--- src/rtl/z80fi_insn_collector_if.sv ---
// Core-side bus for the Z80FI instruction collector: fetch/retire strobes in,
// retirement record and sticky error flags out.
interface z80fi_insn_collector_if #(
  parameter int MAX_LEN = 4
);
  logic                   insn_start;
  logic [15:0]            pc_in;
  logic                   fetch_valid;
  logic [7:0]             fetch_data;
  logic                   insn_done;
  logic [15:0]            pc_next;
  logic                   z80fi_valid;
  logic [8*MAX_LEN-1:0]   z80fi_insn;
  logic [2:0]             z80fi_insn_len;
  logic [15:0]            z80fi_pc_rdata;
  logic [15:0]            z80fi_pc_wdata;
  logic                   err_overflow;
  logic                   err_protocol;

  // Core / stimulus side
  modport master (
    output insn_start, pc_in, fetch_valid, fetch_data, insn_done, pc_next,
    input  z80fi_valid, z80fi_insn, z80fi_insn_len, z80fi_pc_rdata, z80fi_pc_wdata,
    input  err_overflow, err_protocol
  );

  // Collector side
  modport slave (
    input  insn_start, pc_in, fetch_valid, fetch_data, insn_done, pc_next,
    output z80fi_valid, z80fi_insn, z80fi_insn_len, z80fi_pc_rdata, z80fi_pc_wdata,
    output err_overflow, err_protocol
  );
endinterface

--- src/rtl/z80fi_insn_collector.sv ---
// Z80FI instruction collector: packs the opcode bytes of one instruction
// (first byte in [7:0]) and emits a registered one-cycle retirement record.
// A byte fetched together with insn_done belongs to the retiring instruction;
// insn_start together with insn_done opens the next instruction on the same edge.
module z80fi_insn_collector #(
  parameter int MAX_LEN = 4
) (
  input logic                   clk,
  input logic                   reset,
  z80fi_insn_collector_if.slave bus
);
  localparam int W = 8 * MAX_LEN;

  typedef enum logic [0:0] {
    IDLE    = 1'b0,
    COLLECT = 1'b1
  } state_t;

  state_t         state_r, state_s;
  logic [2:0]     count_r, count_s;
  logic [W-1:0]   buf_r, buf_s;
  logic [15:0]    pc_start_r, pc_start_s;

  logic           valid_r, valid_s;
  logic [W-1:0]   insn_r, insn_s;
  logic [2:0]     len_r, len_s;
  logic [15:0]    rdata_r, rdata_s;
  logic [15:0]    wdata_r, wdata_s;
  logic           ovf_r, ovf_s;
  logic           proto_r, proto_s;

  // Buffer/count as they would look after merging this cycle's fetch into the open instruction
  logic [W-1:0]   fbuf_s;
  logic [2:0]     fcount_s;
  logic           fovf_s;

  // Merge a fetched byte at the current count, or flag overflow when the buffer is full
  always_comb begin
    fbuf_s   = buf_r;
    fcount_s = count_r;
    fovf_s   = 1'b0;
    if (bus.fetch_valid) begin
      if (count_r >= 3'(MAX_LEN)) begin
        fovf_s = 1'b1;
      end else begin
        for (int i = 0; i < MAX_LEN; i++) begin
          fbuf_s[8*i +: 8] = (count_r == 3'(i)) ? bus.fetch_data : buf_r[8*i +: 8];
        end
        fcount_s = count_r + 3'd1;
      end
    end else begin
      fovf_s = 1'b0;
    end
  end

  // Next-state, record capture and sticky error logic
  always_comb begin
    state_s    = state_r;
    count_s    = count_r;
    buf_s      = buf_r;
    pc_start_s = pc_start_r;
    valid_s    = 1'b0;
    insn_s     = insn_r;
    len_s      = len_r;
    rdata_s    = rdata_r;
    wdata_s    = wdata_r;
    ovf_s      = ovf_r;
    proto_s    = proto_r;
    case (state_r)
      IDLE: begin
        if (bus.insn_start) begin
          state_s    = COLLECT;
          pc_start_s = bus.pc_in;
          buf_s      = {W{1'b0}};
          if (bus.fetch_valid) begin
            buf_s[7:0] = bus.fetch_data;
            count_s    = 3'd1;
          end else begin
            count_s    = 3'd0;
          end
        end else if (bus.fetch_valid || bus.insn_done) begin
          proto_s = 1'b1;
        end else begin
          state_s = IDLE;
        end
      end
      COLLECT: begin
        if (bus.insn_done) begin
          valid_s = 1'b1;
          insn_s  = fbuf_s;
          len_s   = fcount_s;
          rdata_s = pc_start_r;
          wdata_s = bus.pc_next;
          ovf_s   = ovf_r | fovf_s;
          if (fcount_s == 3'd0) begin
            proto_s = 1'b1;
          end else begin
            proto_s = proto_r;
          end
          if (bus.insn_start) begin
            pc_start_s = bus.pc_in;
            buf_s      = {W{1'b0}};
            count_s    = 3'd0;
          end else begin
            state_s    = IDLE;
          end
        end else if (bus.insn_start) begin
          // Abandoned instruction: discard it and open the new one
          proto_s    = 1'b1;
          pc_start_s = bus.pc_in;
          buf_s      = {W{1'b0}};
          if (bus.fetch_valid) begin
            buf_s[7:0] = bus.fetch_data;
            count_s    = 3'd1;
          end else begin
            count_s    = 3'd0;
          end
        end else begin
          buf_s   = fbuf_s;
          count_s = fcount_s;
          ovf_s   = ovf_r | fovf_s;
        end
      end
      default: begin
        state_s = IDLE;
      end
    endcase
  end

  // State and registered record outputs
  always_ff @(posedge clk) begin
    if (reset) begin
      state_r    <= IDLE;
      count_r    <= 3'd0;
      buf_r      <= {W{1'b0}};
      pc_start_r <= 16'h0000;
      valid_r    <= 1'b0;
      insn_r     <= {W{1'b0}};
      len_r      <= 3'd0;
      rdata_r    <= 16'h0000;
      wdata_r    <= 16'h0000;
      ovf_r      <= 1'b0;
      proto_r    <= 1'b0;
    end else begin
      state_r    <= state_s;
      count_r    <= count_s;
      buf_r      <= buf_s;
      pc_start_r <= pc_start_s;
      valid_r    <= valid_s;
      insn_r     <= insn_s;
      len_r      <= len_s;
      rdata_r    <= rdata_s;
      wdata_r    <= wdata_s;
      ovf_r      <= ovf_s;
      proto_r    <= proto_s;
    end
  end

  assign bus.z80fi_valid    = valid_r;
  assign bus.z80fi_insn     = insn_r;
  assign bus.z80fi_insn_len = len_r;
  assign bus.z80fi_pc_rdata = rdata_r;
  assign bus.z80fi_pc_wdata = wdata_r;
  assign bus.err_overflow   = ovf_r;
  assign bus.err_protocol   = proto_r;
endmodule

--- src/flat_wrapper.sv ---
// flat-port wrapper written by rule: the top's interface ports become plain ports
module z80fi_insn_collector_flat 
#(
  parameter int MAX_LEN = 4
)
  (clk, reset, bus_insn_start, bus_pc_in, bus_fetch_valid, bus_fetch_data, bus_insn_done, bus_pc_next, bus_z80fi_valid, bus_z80fi_insn, bus_z80fi_insn_len, bus_z80fi_pc_rdata, bus_z80fi_pc_wdata, bus_err_overflow, bus_err_protocol);
  z80fi_insn_collector_if #(.MAX_LEN(MAX_LEN)) bus_i ();
  input logic clk;
  input logic reset;
  input wire logic [$bits(bus_i.insn_start)-1:0] bus_insn_start;
  input wire logic [$bits(bus_i.pc_in)-1:0] bus_pc_in;
  input wire logic [$bits(bus_i.fetch_valid)-1:0] bus_fetch_valid;
  input wire logic [$bits(bus_i.fetch_data)-1:0] bus_fetch_data;
  input wire logic [$bits(bus_i.insn_done)-1:0] bus_insn_done;
  input wire logic [$bits(bus_i.pc_next)-1:0] bus_pc_next;
  output wire logic [$bits(bus_i.z80fi_valid)-1:0] bus_z80fi_valid;
  output wire logic [$bits(bus_i.z80fi_insn)-1:0] bus_z80fi_insn;
  output wire logic [$bits(bus_i.z80fi_insn_len)-1:0] bus_z80fi_insn_len;
  output wire logic [$bits(bus_i.z80fi_pc_rdata)-1:0] bus_z80fi_pc_rdata;
  output wire logic [$bits(bus_i.z80fi_pc_wdata)-1:0] bus_z80fi_pc_wdata;
  output wire logic [$bits(bus_i.err_overflow)-1:0] bus_err_overflow;
  output wire logic [$bits(bus_i.err_protocol)-1:0] bus_err_protocol;
  assign bus_i.insn_start = bus_insn_start;
  assign bus_i.pc_in = bus_pc_in;
  assign bus_i.fetch_valid = bus_fetch_valid;
  assign bus_i.fetch_data = bus_fetch_data;
  assign bus_i.insn_done = bus_insn_done;
  assign bus_i.pc_next = bus_pc_next;
  assign bus_z80fi_valid = bus_i.z80fi_valid;
  assign bus_z80fi_insn = bus_i.z80fi_insn;
  assign bus_z80fi_insn_len = bus_i.z80fi_insn_len;
  assign bus_z80fi_pc_rdata = bus_i.z80fi_pc_rdata;
  assign bus_z80fi_pc_wdata = bus_i.z80fi_pc_wdata;
  assign bus_err_overflow = bus_i.err_overflow;
  assign bus_err_protocol = bus_i.err_protocol;
  z80fi_insn_collector #(.MAX_LEN(MAX_LEN)) u_core (.clk(clk), .reset(reset), .bus(bus_i));
endmodule
--- config.mk ---
export PLATFORM = ihp-sg13g2
export DESIGN_NAME = z80fi_insn_collector_flat
export DESIGN_NICKNAME = d
export VERILOG_FILES = /design/src/rtl/z80fi_insn_collector_if.sv /design/src/rtl/z80fi_insn_collector.sv /design/src/flat_wrapper.sv
export SDC_FILE = /design/constraint.sdc
export NUM_CORES = 1
export LEC_CHECK = 0
export BUFFER_PORTS_ARGS = -buffer_cell sg13g2_buf_2
export CAP_MARGIN = 15
export CORE_UTILIZATION = 61
export CTS_BUF_LIST = sg13g2_buf_8
export CTS_CLUSTER_DIAMETER = 30
export CTS_CLUSTER_SIZE = 5
export DETAILED_ROUTE_END_ITERATION = 10
export GPL_ROUTABILITY_DRIVEN = 1
export HOLD_SLACK_MARGIN = 0.15
export PLACE_DENSITY = 0.95
export SYNTH_ARGS = -nofsm -noshare
export SYNTH_HDL_FRONTEND = slang
export SYNTH_SLANG_ARGS = --single-unit
--- constraint.sdc ---
create_clock -name clk -period 2.45 [get_ports clk]
set_clock_uncertainty 0.1 [all_clocks]
set_input_delay 0.3675 -clock clk [delete_from_list [all_inputs] [get_ports clk]]
set_output_delay 0.3675 -clock clk [all_outputs]
set_load 0.02 [all_outputs]
==> impl_metrics.csv, run 1 <==
group,metric,value,unit
run_status,status,"finished with violations",
run_status,violations,"max-fanout violations",
grt,grt-ovfl-total,0,
power_and_ir_drop,comb_power_share,0.057,
die,rows,34,
worst_setup_path,critical_path.max_stage_delay,0.33,ns
power_and_ir_drop,power_density,387,nW/µm²
worst_setup_path,cp_slowest_cell,"nor2b_1",
cts,clk_latency,0.30,ns
logic_synthesis,ys_warn_count,1,
logic_synthesis,synthCells,617,
logic_synthesis,yosysSeqAreaShare,0.569,
grt,grt_pass1_vias,5350,
detailed_routing,wire_per_inst,26.1,µm
cts,clock_path_buffers,3,
place,place.gp.congestion,0.584,
sta,max_freq,646,MHz
grt,grt_max_degree,17,
power_and_ir_drop,power_leakage,305,nW
detailed_routing,wl,24000,µm
cts,clkTransAtPathRegs,0.02,ns
grt,grt_util_metal3,0.155,
finish,final_common_cell,"a21oi_1",
worst_setup_path,worst-path-buf-inv,2,
worst_setup_path,worstPathArrival,1.61,ns
place,dp_hpwl,16600,µm
grt,grt.metal2_usage,0.329,
worst_setup_path,ff2ff_path_depth,6,
cts,ctsResizeCount,0,
sta,final-setup-viol-count,0,
worst_setup_path,crit_fanout,8,
die,die_area,27600,µm²
finish,final_cell_mix,"a21oi_1, nand2_1, dfrbpq_1, tiehi, buf_2",
place,place.port_buffers,114,
sta,rsz0062_at_grt,"false",
cts,root_buffer,"buf_8",
worst_setup_path,crit_cells,6,
logic_synthesis,synthFlopType,"dfrbpq_1",
hold_path,hp-class,"in2reg",
finish,nNetsFinal,960,
worst_setup_path,cp-end-kind,"flop",
sta,fin_ws,0.901,ns
logic_synthesis,synth_area,10500,µm²
detailed_routing,drtIter0Drc,401,
sta,drv_slew,0,
detailed_routing,drtPass1Iterations,5,
grt,top_usage_layer,"Metal2",
power_and_ir_drop,irDropWorstVdd,9.25,mV
finish,n_antenna_cell,0,
detailed_routing,vias_per_cell,5.88,
power_and_ir_drop,switching_power,0.915,mW
grt,antenna_found_initial,0,
grt,grt_pass1_wl,37200,µm
worst_setup_path,critPathTopFamily,"simple AND/OR/NAND/NOR gates",
cts,tritoncts,"done",
worst_setup_path,worstSetupPathType,"reg2reg",
die,chipHeight,166,µm
cts,clock_sinks,122,
sta,drv_fanout,1,
die,start_util,0.626,
power_and_ir_drop,power_frac_seq,0.533,
sta,period_needed,1.55,ns
logic_synthesis,ys_types,27,
cts,post-cts-setup-buffers,0,
job,cap_violations,0,
detailed_routing,post-route-drc-count,0,
die,die_w,166,µm
die,tap_cells,0,
grt,grt.total_usage,0.117,
power_and_ir_drop,p_clk_frac,0.410,
finish,area_growth,29.6,%
place,place_ws,0.753,ns
logic_synthesis,ys_ff_latch,122,
detailed_routing,num_vias,5406,
power_and_ir_drop,swShare,0.174,
sta,worstMarginPinSlew,0.352,ns
power_and_ir_drop,internal_power,4.35,mW
worst_setup_path,crit_required,2.51,ns
die,core-area,16800,µm²
finish,final_layout_size_suffix_gt1_frac,0.189,
grt,metal4_usage,0.00458,
worst_setup_path,crit_path_cell_trace,"buf_1 > nor2b_1 > buf_1 > nand2_2 > a21oi_1 > a21oi_1",
sta,relSlewSlack,0.860,
sta,hold_violations,0,
hold_path,whs_path_depth,3,
logic_synthesis,syn_avg_cell_area,17.0,µm²
worst_setup_path,startpoint_type,"flop",
sta,finalCritPeriodShare,0.632,
die,ioPinCount,115,
finish,fillerInstances,608,
cts,postCtsHoldBufs,15,
cts,numCtsBuffers,49,
sta,tns,0,ns
cts,h-tree-depth,5,
detailed_routing,antenna_left,0,
## cell families (layout without fill, tap and decap cells)
group                  after synthesis  count (layout)  synth area share
AO/OA/AOI/OAI                      197             197             0.172
XOR/XNOR                             2               2           0.00276
buffers and inverters               70             251            0.0710
flip-flops                         122             122             0.569
other                                1             122          0.000691
AND/OR/NAND/NOR                    225             225             0.185
## sequential cells by signal, indices dropped and copies added (netlist names)
signal,flops
u_core.bus.z80fi_pc_rdata,16
u_core.count_r,3
u_core.bus.z80fi_insn,32
u_core.bus.z80fi_pc_wdata,16
u_core.state_r,1
u_core.bus.z80fi_valid,1
u_core.pc_start_r,16
u_core.buf_r,32
u_core.bus.err_protocol,1
u_core.bus.err_overflow,1
u_core.bus.z80fi_insn_len,3
## power groups by stage
| stage | sequential (mW) | combinational, mW | clock, mW |
|---|---|---|---|
| 2_1_floorplan | 2.85 | 0.154 | 0 |
| 3_3_place_gp | 2.83 | 0.254 | 0 |
| 3_5_place_dp | 2.83 | 0.265 | 0 |
| 4_1_cts | 2.81 | 0.285 | 2.15 |
| 5_1_grt | 2.81 | 0.328 | 2.26 |
| 6_report | 2.81 | 0.299 | 2.16 |
## final timing paths
kind / start / to / slack (ns)
worst max-delay path: u_core.count_r[0] / u_core.bus.z80fi_insn[26] / 0.90
worst min-delay path: bus_pc_in[12] / u_core.pc_start_r[12] / 0.16
worst max register to register: u_core.count_r[0] / u_core.bus.z80fi_insn[26] / 0.90
worst min register to register: u_core.pc_start_r[1] / u_core.bus.z80fi_pc_rdata[1] / 0.20
## through the flow
stage	power (mW)	hold slack (ns)	instances	instance area (µm²)	util
final	5.27	0.162	919	13600	0.811
after detailed placement	3.09	0.192	846	12100	0.723
after CTS	5.24	0.150	916	13600	0.808
after global placement	3.08	0.178	846	12100	0.723
after global routing	5.40	0.152	919	13600	0.811
after floorplan	3.00	0.173	738	11400	-
## layer usage
metal | wire [µm] | up-vias
Metal2 | 13400 | 2533
Metal5 | 18 | -
Metal3 | 9340 | 211
Metal1 | - | 2659
Metal4 | 1240 | 3
## worst register-to-register path: stages (launching register included)
cell      delay, ns
dfrbpq_1       0.19
buf_1          0.17
nor2b_1        0.34
buf_1          0.24
nand2_2        0.16
a21oi_1        0.13
a21oi_1        0.08
## final cells by class
cell class | count | area (µm²) | area share
Sequential cell | 122 | 5980 | 0.439
Clock buffer | 49 | 1160 | 0.0849
Timing Repair Buffer | 190 | 1750 | 0.128
Tie cell | 122 | 885 | 0.0650
Multi-Input combinational cell | 424 | 3780 | 0.277
Clock inverter | 6 | 32.7 | 0.00240
Inverter | 6 | 36.3 | 0.00267
## Yosys cell counts (all sizes together) (2+ instances only)
master  instances  area [µm²]
nand3          12         109
dfrbpq        122        5980
nor3            3        27.2
nand2b         11         111
buf            64         709
o21ai          47         426
xnor2           2        29.0
nand2         144        1060
nor2b           4        36.3
nor2            9        65.3
inv             6        36.3
a21oi         148        1350
and3           36         457
and2            2        18.1
nor4            2        32.7
a221oi          2        29.0
Power figures use the tool's default switching activity.
==> run 2: changes to the inputs <==
Settings changed: ABC_AREA set to 1, CORE_UTILIZATION 61 to 57, PLACE_DENSITY 0.95 to 0.89.
Clock period 2.45 ns to 1.6 ns, I/O delays scaled along.
==> run 2 against run 1 <==
  * Setup slack got worse by 0.78 ns
  * Largest cell class unchanged
  * Sequential power rose by 55%
  * Combinational power rose by 99%
  * The run still ends with max-fanout violations unresolved
  * Flip-flop and latch count did not move
==> impl_metrics.csv, run 2 <==
group,metric,value,unit
detailed_routing,drtPass1Iterations,6,
power_and_ir_drop,switching_power,1.50,mW
detailed_routing,num_vias,5793,
finish,layout.cells.non_filler,994,
cts,tritoncts,"done",
cts,clock_sinks,122,
power_and_ir_drop,swShare,0.182,
power_and_ir_drop,internal_power,6.77,mW
worst_setup_path,ff2ff_path_depth,6,
cts,clkTransAtPathRegs,0.02,ns
logic_synthesis,ys_types,23,
grt,grt_pass1_wl,39400,µm
hold_path,hp-class,"in2reg",
logic_synthesis,synthTopCellsByArea,"dfrbpq_1, a21oi_1, o21ai_1, nand2_1, nand3_1",
finish,area_growth,34.7,%
sta,rsz0062_at_grt,"false",
worst_setup_path,startpoint_type,"input port",
worst_setup_path,rrSetupSlack,0.32,ns
finish,design_area,14300,µm²
finish,n_antenna_cell,0,
logic_synthesis,syn_avg_cell_area,16.6,µm²
power_and_ir_drop,power_density,579,nW/µm²
logic_synthesis,synth_top_cell_by_area,"dfrbpq_1",
grt,grt.total_usage,0.119,
sta,max_freq,675,MHz
detailed_routing,vias_per_cell,5.83,
grt,grt_pass1_vias,5774,
sta,hold_violations,0,
place,place_inst,897,
logic_synthesis,synth_commonest_cells,"a21oi_1, dfrbpq_1, o21ai_1",
power_and_ir_drop,irDropWorstVdd,8.99,mV
grt,grt-ovfl-total,0,
die,chipHeight,171,µm
die,start_util,0.590,
die,rows,35,
sta,drv_slew,0,
sta,hold_slack,0.166,ns
cts,post-cts-setup-buffers,0,
cts,clk_latency,0.30,ns
power_and_ir_drop,power_leakage,342,nW
detailed_routing,antenna_left,0,
worst_setup_path,reg2reg_from,"u_core.count_r[2]",
die,die_w,171,µm
logic_synthesis,synth_area,10600,µm²
worst_setup_path,crit_required,1.67,ns
place,place.gp.congestion,0.486,
worst_setup_path,cp-end-kind,"flop",
detailed_routing,wire_per_inst,25.9,µm
job,cap_violations,0,
die,die_area,29400,µm²
die,core-area,18000,µm²
logic_synthesis,yosysTopAreaCellShare,0.563,
detailed_routing,highest_layer,"Metal5",
sta,finalCritPeriodShare,0.925,
finish,final_common_cell,"a21oi_1",
worst_setup_path,crit_fanout,8,
worst_setup_path,worstPathArrival,1.55,ns
logic_synthesis,ys_ff_latch,122,
detailed_routing,wl,25700,µm
cts,ctsResizeCount,0,
run_status,violations,"max-fanout violations",
place,placed_cell_area,12400,µm²
die,tap_cells,0,
power_and_ir_drop,comb_power_share,0.072,
detailed_routing,post-route-drc-count,0,
place,place.port_buffers,114,
finish,final_cell_mix,"a21oi_1, dfrbpq_1, tiehi, buf_2, o21ai_1",
logic_synthesis,synthFlopType,"dfrbpq_1",
place,dp_hpwl,16700,µm
sta,period_needed,1.48,ns
sta,worstMarginPinSlew,0.231,ns
worst_setup_path,cp-startpoint,"bus_fetch_valid",
sta,drv_fanout,1,
grt,grt_max_degree,17,
detailed_routing,metal2Wirelength,12800,µm
finish,final_layout_size_suffix_gt1_frac,0.198,
cts,h-tree-depth,5,
logic_synthesis,synthCells,638,
detailed_routing,drtIter0Drc,415,
detailed_routing,route.metal4.wl,2370,µm
worst_setup_path,worstSetupPathType,"in2reg",
sta,final-setup-viol-count,0,
run_status,status,"finished with violations",
logic_synthesis,synth_most_common_cell,"a21oi_1",
cts,clock_path_buffers,3,
logic_synthesis,ys_warn_count,1,
finish,nNetsFinal,1035,
detailed_routing,wl_metal3,10500,µm
cts,numCtsBuffers,49,
sta,relSlewSlack,0.908,
cts,root_buffer,"buf_8",
die,ioPinCount,115,
logic_synthesis,yosysSeqAreaShare,0.563,
worst_setup_path,crit_end,"u_core.buf_r[7]",
power_and_ir_drop,p_clk_frac,0.402,
worst_setup_path,r2r_end,"u_core.buf_r[7]",
grt,antenna_found_initial,0,
power_and_ir_drop,power_frac_seq,0.526,
sta,tns,0,ns
cts,postCtsHoldBufs,42,
[run 2: cell count changes after synthesis, moves of 13 or more]
cell and change:
and3_1 -36, nand2_1 -64, nand3_1 +38, buf_1 -13
a21oi_1 -17, inv_1 +52, o21ai_1 +47
[run 2: kinds of logic (layout without fill, tap and decap cells)]
kind of cell | count (synthesis) | after routing | share of synthesized area
AOI/OAI and AO/OA | 224 | 224 | 0.192
buffers and inverters | 110 | 345 | 0.0949
DFF | 122 | 122 | 0.563
other | 1 | 122 | 0.000684
and+or+nand+nor | 181 | 181 | 0.150
[run 2: worst min-delay path by stage]
stage / slack (ns) / endpoint / depth (start not counted) / from
global placement: 0.17 / u_core.bus.z80fi_pc_rdata[0] / 2 / u_core.pc_start_r[0]
finish: 0.17 / u_core.buf_r[14] / 3 / reset
floorplan: 0.17 / u_core.bus.z80fi_pc_rdata[15] / 2 / u_core.pc_start_r[15]
global route: 0.19 / u_core.buf_r[9] / 3 / reset
CTS: 0.16 / u_core.buf_r[10] / 3 / reset
detailed placement: 0.18 / u_core.bus.z80fi_pc_wdata[1] / 2 / u_core.bus.z80fi_pc_wdata[1]
[run 2: layout make-up]
class / instances / area, µm²
Clock buffer: 49 / 1160
Clock inverter: 6 / 32.7
Timing Repair Buffer: 229 / 2260
Sequential cell: 122 / 5980
Fill cell: 696 / 3670
Tie cell: 122 / 885
Inverter: 61 / 367
Multi-Input combinational cell: 405 / 3620
[run 2: power groups by stage]
| stage | logic (mW) | clock network, mW | registers, mW |
|---|---|---|---|
| after detailed placement | 0.498 | 0 | 4.38 |
| after floorplan | 0.282 | 0 | 4.42 |
| after global routing | 0.649 | 3.49 | 4.36 |
| after global placement | 0.486 | 0 | 4.37 |
| final | 0.595 | 3.33 | 4.35 |
| after CTS | 0.569 | 3.32 | 4.35 |
[run 2: worst max-delay path, stage by stage]
cell,delay [ns]
dlygate4sd3_1,0.35
buf_2,0.13
inv_8,0.04
nor2_2,0.13
buf_1,0.19
nand2_2,0.18
nand2b_1,0.10
nand3_1,0.10
a21oi_1,0.08
[run 2: layer usage]
layer   up-vias  global-route usage
Metal3      312               0.169
Metal1     2840                   -
Metal4        3              0.0143
Metal5        -                   0
Metal2     2638               0.312
[run 2: metrics by stage]
step | setup slack [ns] | total power, mW | utilization
finish | 0.120 | 8.27 | 0.796
CTS | 0.161 | 8.24 | 0.796
floorplan | 0.610 | 4.70 | -
global placement | 0.275 | 4.86 | 0.691
global route | 0.0324 | 8.50 | 0.796
detailed placement | 0.207 | 4.87 | 0.691
==> run 3: changes to the inputs <==
Settings changed: CORE_UTILIZATION 57 to 30, PLACE_DENSITY 0.89 to 0.55.
==> run 3 against run 2 <==
  * The run still ends with max-fanout violations unresolved
  * First-iteration DRC count fell by 46%
  * Die area increased by 69%
  * Setup slack better by 0.037 ns
  * Fmax is 2.5% higher
  * Power shrank 0.39%
  * Flip-flop and latch count stayed put
  * Via count decreased by 11%
  * Critical endpoint is now u_core.buf_r[26]
  * Largest cell class unchanged
  * Largest power group unchanged
==> impl_metrics.csv, run 3 (synthesis gave the netlist of run 2 again) <==
group,metric,value,unit
detailed_routing,post-route-drc-count,0,
detailed_routing,wl_metal3,10900,µm
finish,layout.cells.non_filler,997,
detailed_routing,num_vias,5172,
die,tap_cells,0,
cts,root_buffer,"buf_8",
worst_setup_path,cp_slowest_cell,"dlygate4sd3_1",
grt,antenna_found_initial,0,
worst_setup_path,crit_required,1.67,ns
die,chipHeight,223,µm
cts,clkTransAtPathRegs,0.02,ns
place,place_inst,900,
finish,final_layout_size_suffix_gt1_frac,0.204,
worst_setup_path,crit_path_cell_trace,"dlygate4sd3_1 > buf_2 > inv_8 > nor2_2 > nand2_2 > buf_1 > nand2b_2 > nand3_1 > a21oi_1",
detailed_routing,drtIter0Drc,225,
die,die_area,49800,µm²
detailed_routing,vias_per_cell,5.19,
job,cap_violations,0,
finish,final_cell_mix,"a21oi_1, buf_2, dfrbpq_1, tiehi, o21ai_1",
cts,clk_latency,0.30,ns
grt,grt.total_usage,0.0641,
run_status,violations,"max-fanout violations",
sta,fin_ws,0.156,ns
worst_setup_path,worstSetupPathType,"in2reg",
die,ioPinCount,115,
place,dp_hpwl,17700,µm
hold_path,hp-class,"in2reg",
worst_setup_path,startpoint_type,"input port",
finish,final_common_cell,"a21oi_1",
sta,period_needed,1.44,ns
detailed_routing,metal2Wirelength,12700,µm
power_and_ir_drop,irDropWorstVdd,8.71,mV
detailed_routing,wire_per_inst,23.8,µm
worst_setup_path,worstPathArrival,1.52,ns
cts,post-cts-setup-buffers,0,
cts,clock_path_buffers,3,
cts,postCtsHoldBufs,42,
grt,grt_max_degree,17,
die,core-area,34800,µm²
sta,tns,0,ns
die,rows,49,
worst_setup_path,worst-path-buf-inv,4,
worst_setup_path,cp-end-kind,"flop",
place,place.port_buffers,114,
detailed_routing,route.metal4.wl,210,µm
die,start_util,0.305,
grt,grt-ovfl-total,0,
power_and_ir_drop,power_leakage,1360,nW
run_status,status,"finished with violations",
sta,rsz0062_at_grt,"false",
sta,drv_slew,0,
finish,n_antenna_cell,0,
finish,nNetsFinal,1038,
die,die_w,223,µm
cts,numCtsBuffers,49,
finish,area_growth,35.2,%
detailed_routing,drtPass1Iterations,4,
place,place.gp.congestion,0.478,
sta,hold_slack,0.166,ns
worst_setup_path,critPathTopFamily,"buffers and inverters",
cts,ctsResizeCount,0,
sta,max_freq,693,MHz
sta,worstMarginPinSlew,0.255,ns
grt,grt_pass1_wl,36000,µm
cts,clock_sinks,122,
worst_setup_path,crit_fanout,8,
detailed_routing,antenna_left,0,
grt,grt_pass1_vias,5442,
cts,tritoncts,"done",
sta,final-setup-viol-count,0,
finish,final_util,0.413,
place,place_ws,-0.144,ns
power_and_ir_drop,finalPower,8.24,mW
power_and_ir_drop,power_density,574,nW/µm²
worst_setup_path,critical_path.max_stage_delay,0.36,ns
finish,design_area,14400,µm²
detailed_routing,wl,23800,µm
cts,h-tree-depth,5,
sta,drv_fanout,1,
place,placed_cell_area,12500,µm²
sta,relSlewSlack,0.898,
sta,finalCritPeriodShare,0.902,
sta,hold_violations,0,
-- run 3: cell count changes in the layout (fill, tap and decap cells not counted) --
cell and delta:
buf_4 +1, buf_2 +4, buf_8 +1, buf_1 -3
-- run 3: path summary, 6_finish.rpt --
| kind | to | start | depth (start not counted) | slack [ns] |
|---|---|---|---|---|
| setup reg to reg | u_core.bus.z80fi_insn[2] | u_core.state_r | 6 | 0.35 |
| hold reg to reg | u_core.bus.z80fi_pc_wdata[5] | u_core.bus.z80fi_pc_wdata[5] | 2 | 0.18 |
| setup / recovery | u_core.buf_r[26] | bus_fetch_valid | 9 | 0.16 |
| hold / removal | u_core.pc_start_r[6] | bus_insn_start | 3 | 0.17 |
-- run 3: area by class of cell --
type,instances,area (µm²)
Tie cell,122,885
Inverter,61,367
Fill cell,2186,20400
Clock inverter,6,32.7
Sequential cell,122,5980
Clock buffer,49,1160
Multi-Input combinational cell,405,3620
Timing Repair Buffer,232,2310
-- run 3: metal layers --
| layer | up-vias | track usage | share of wire |
|---|---|---|---|
| Metal1 | 2842 | - | - |
| Metal2 | 2293 | 0.154 | 0.53 |
| Metal3 | 37 | 0.107 | 0.46 |
| Metal4 | 0 | 0 | 0.0088 |
| Metal5 | - | 0 | 0 |
-- run 3: power by group --
part           switching [mW]  internal [mW]  total [mW]
registers              0.0418           4.30        4.34
logic                   0.356          0.227       0.583
clock network            1.07           2.25        3.31
-- run 3: tightest hold or removal path: stages --
cell	delay, ns
buf_2	0.07
inv_1	0.13
a21oi_1	0.09
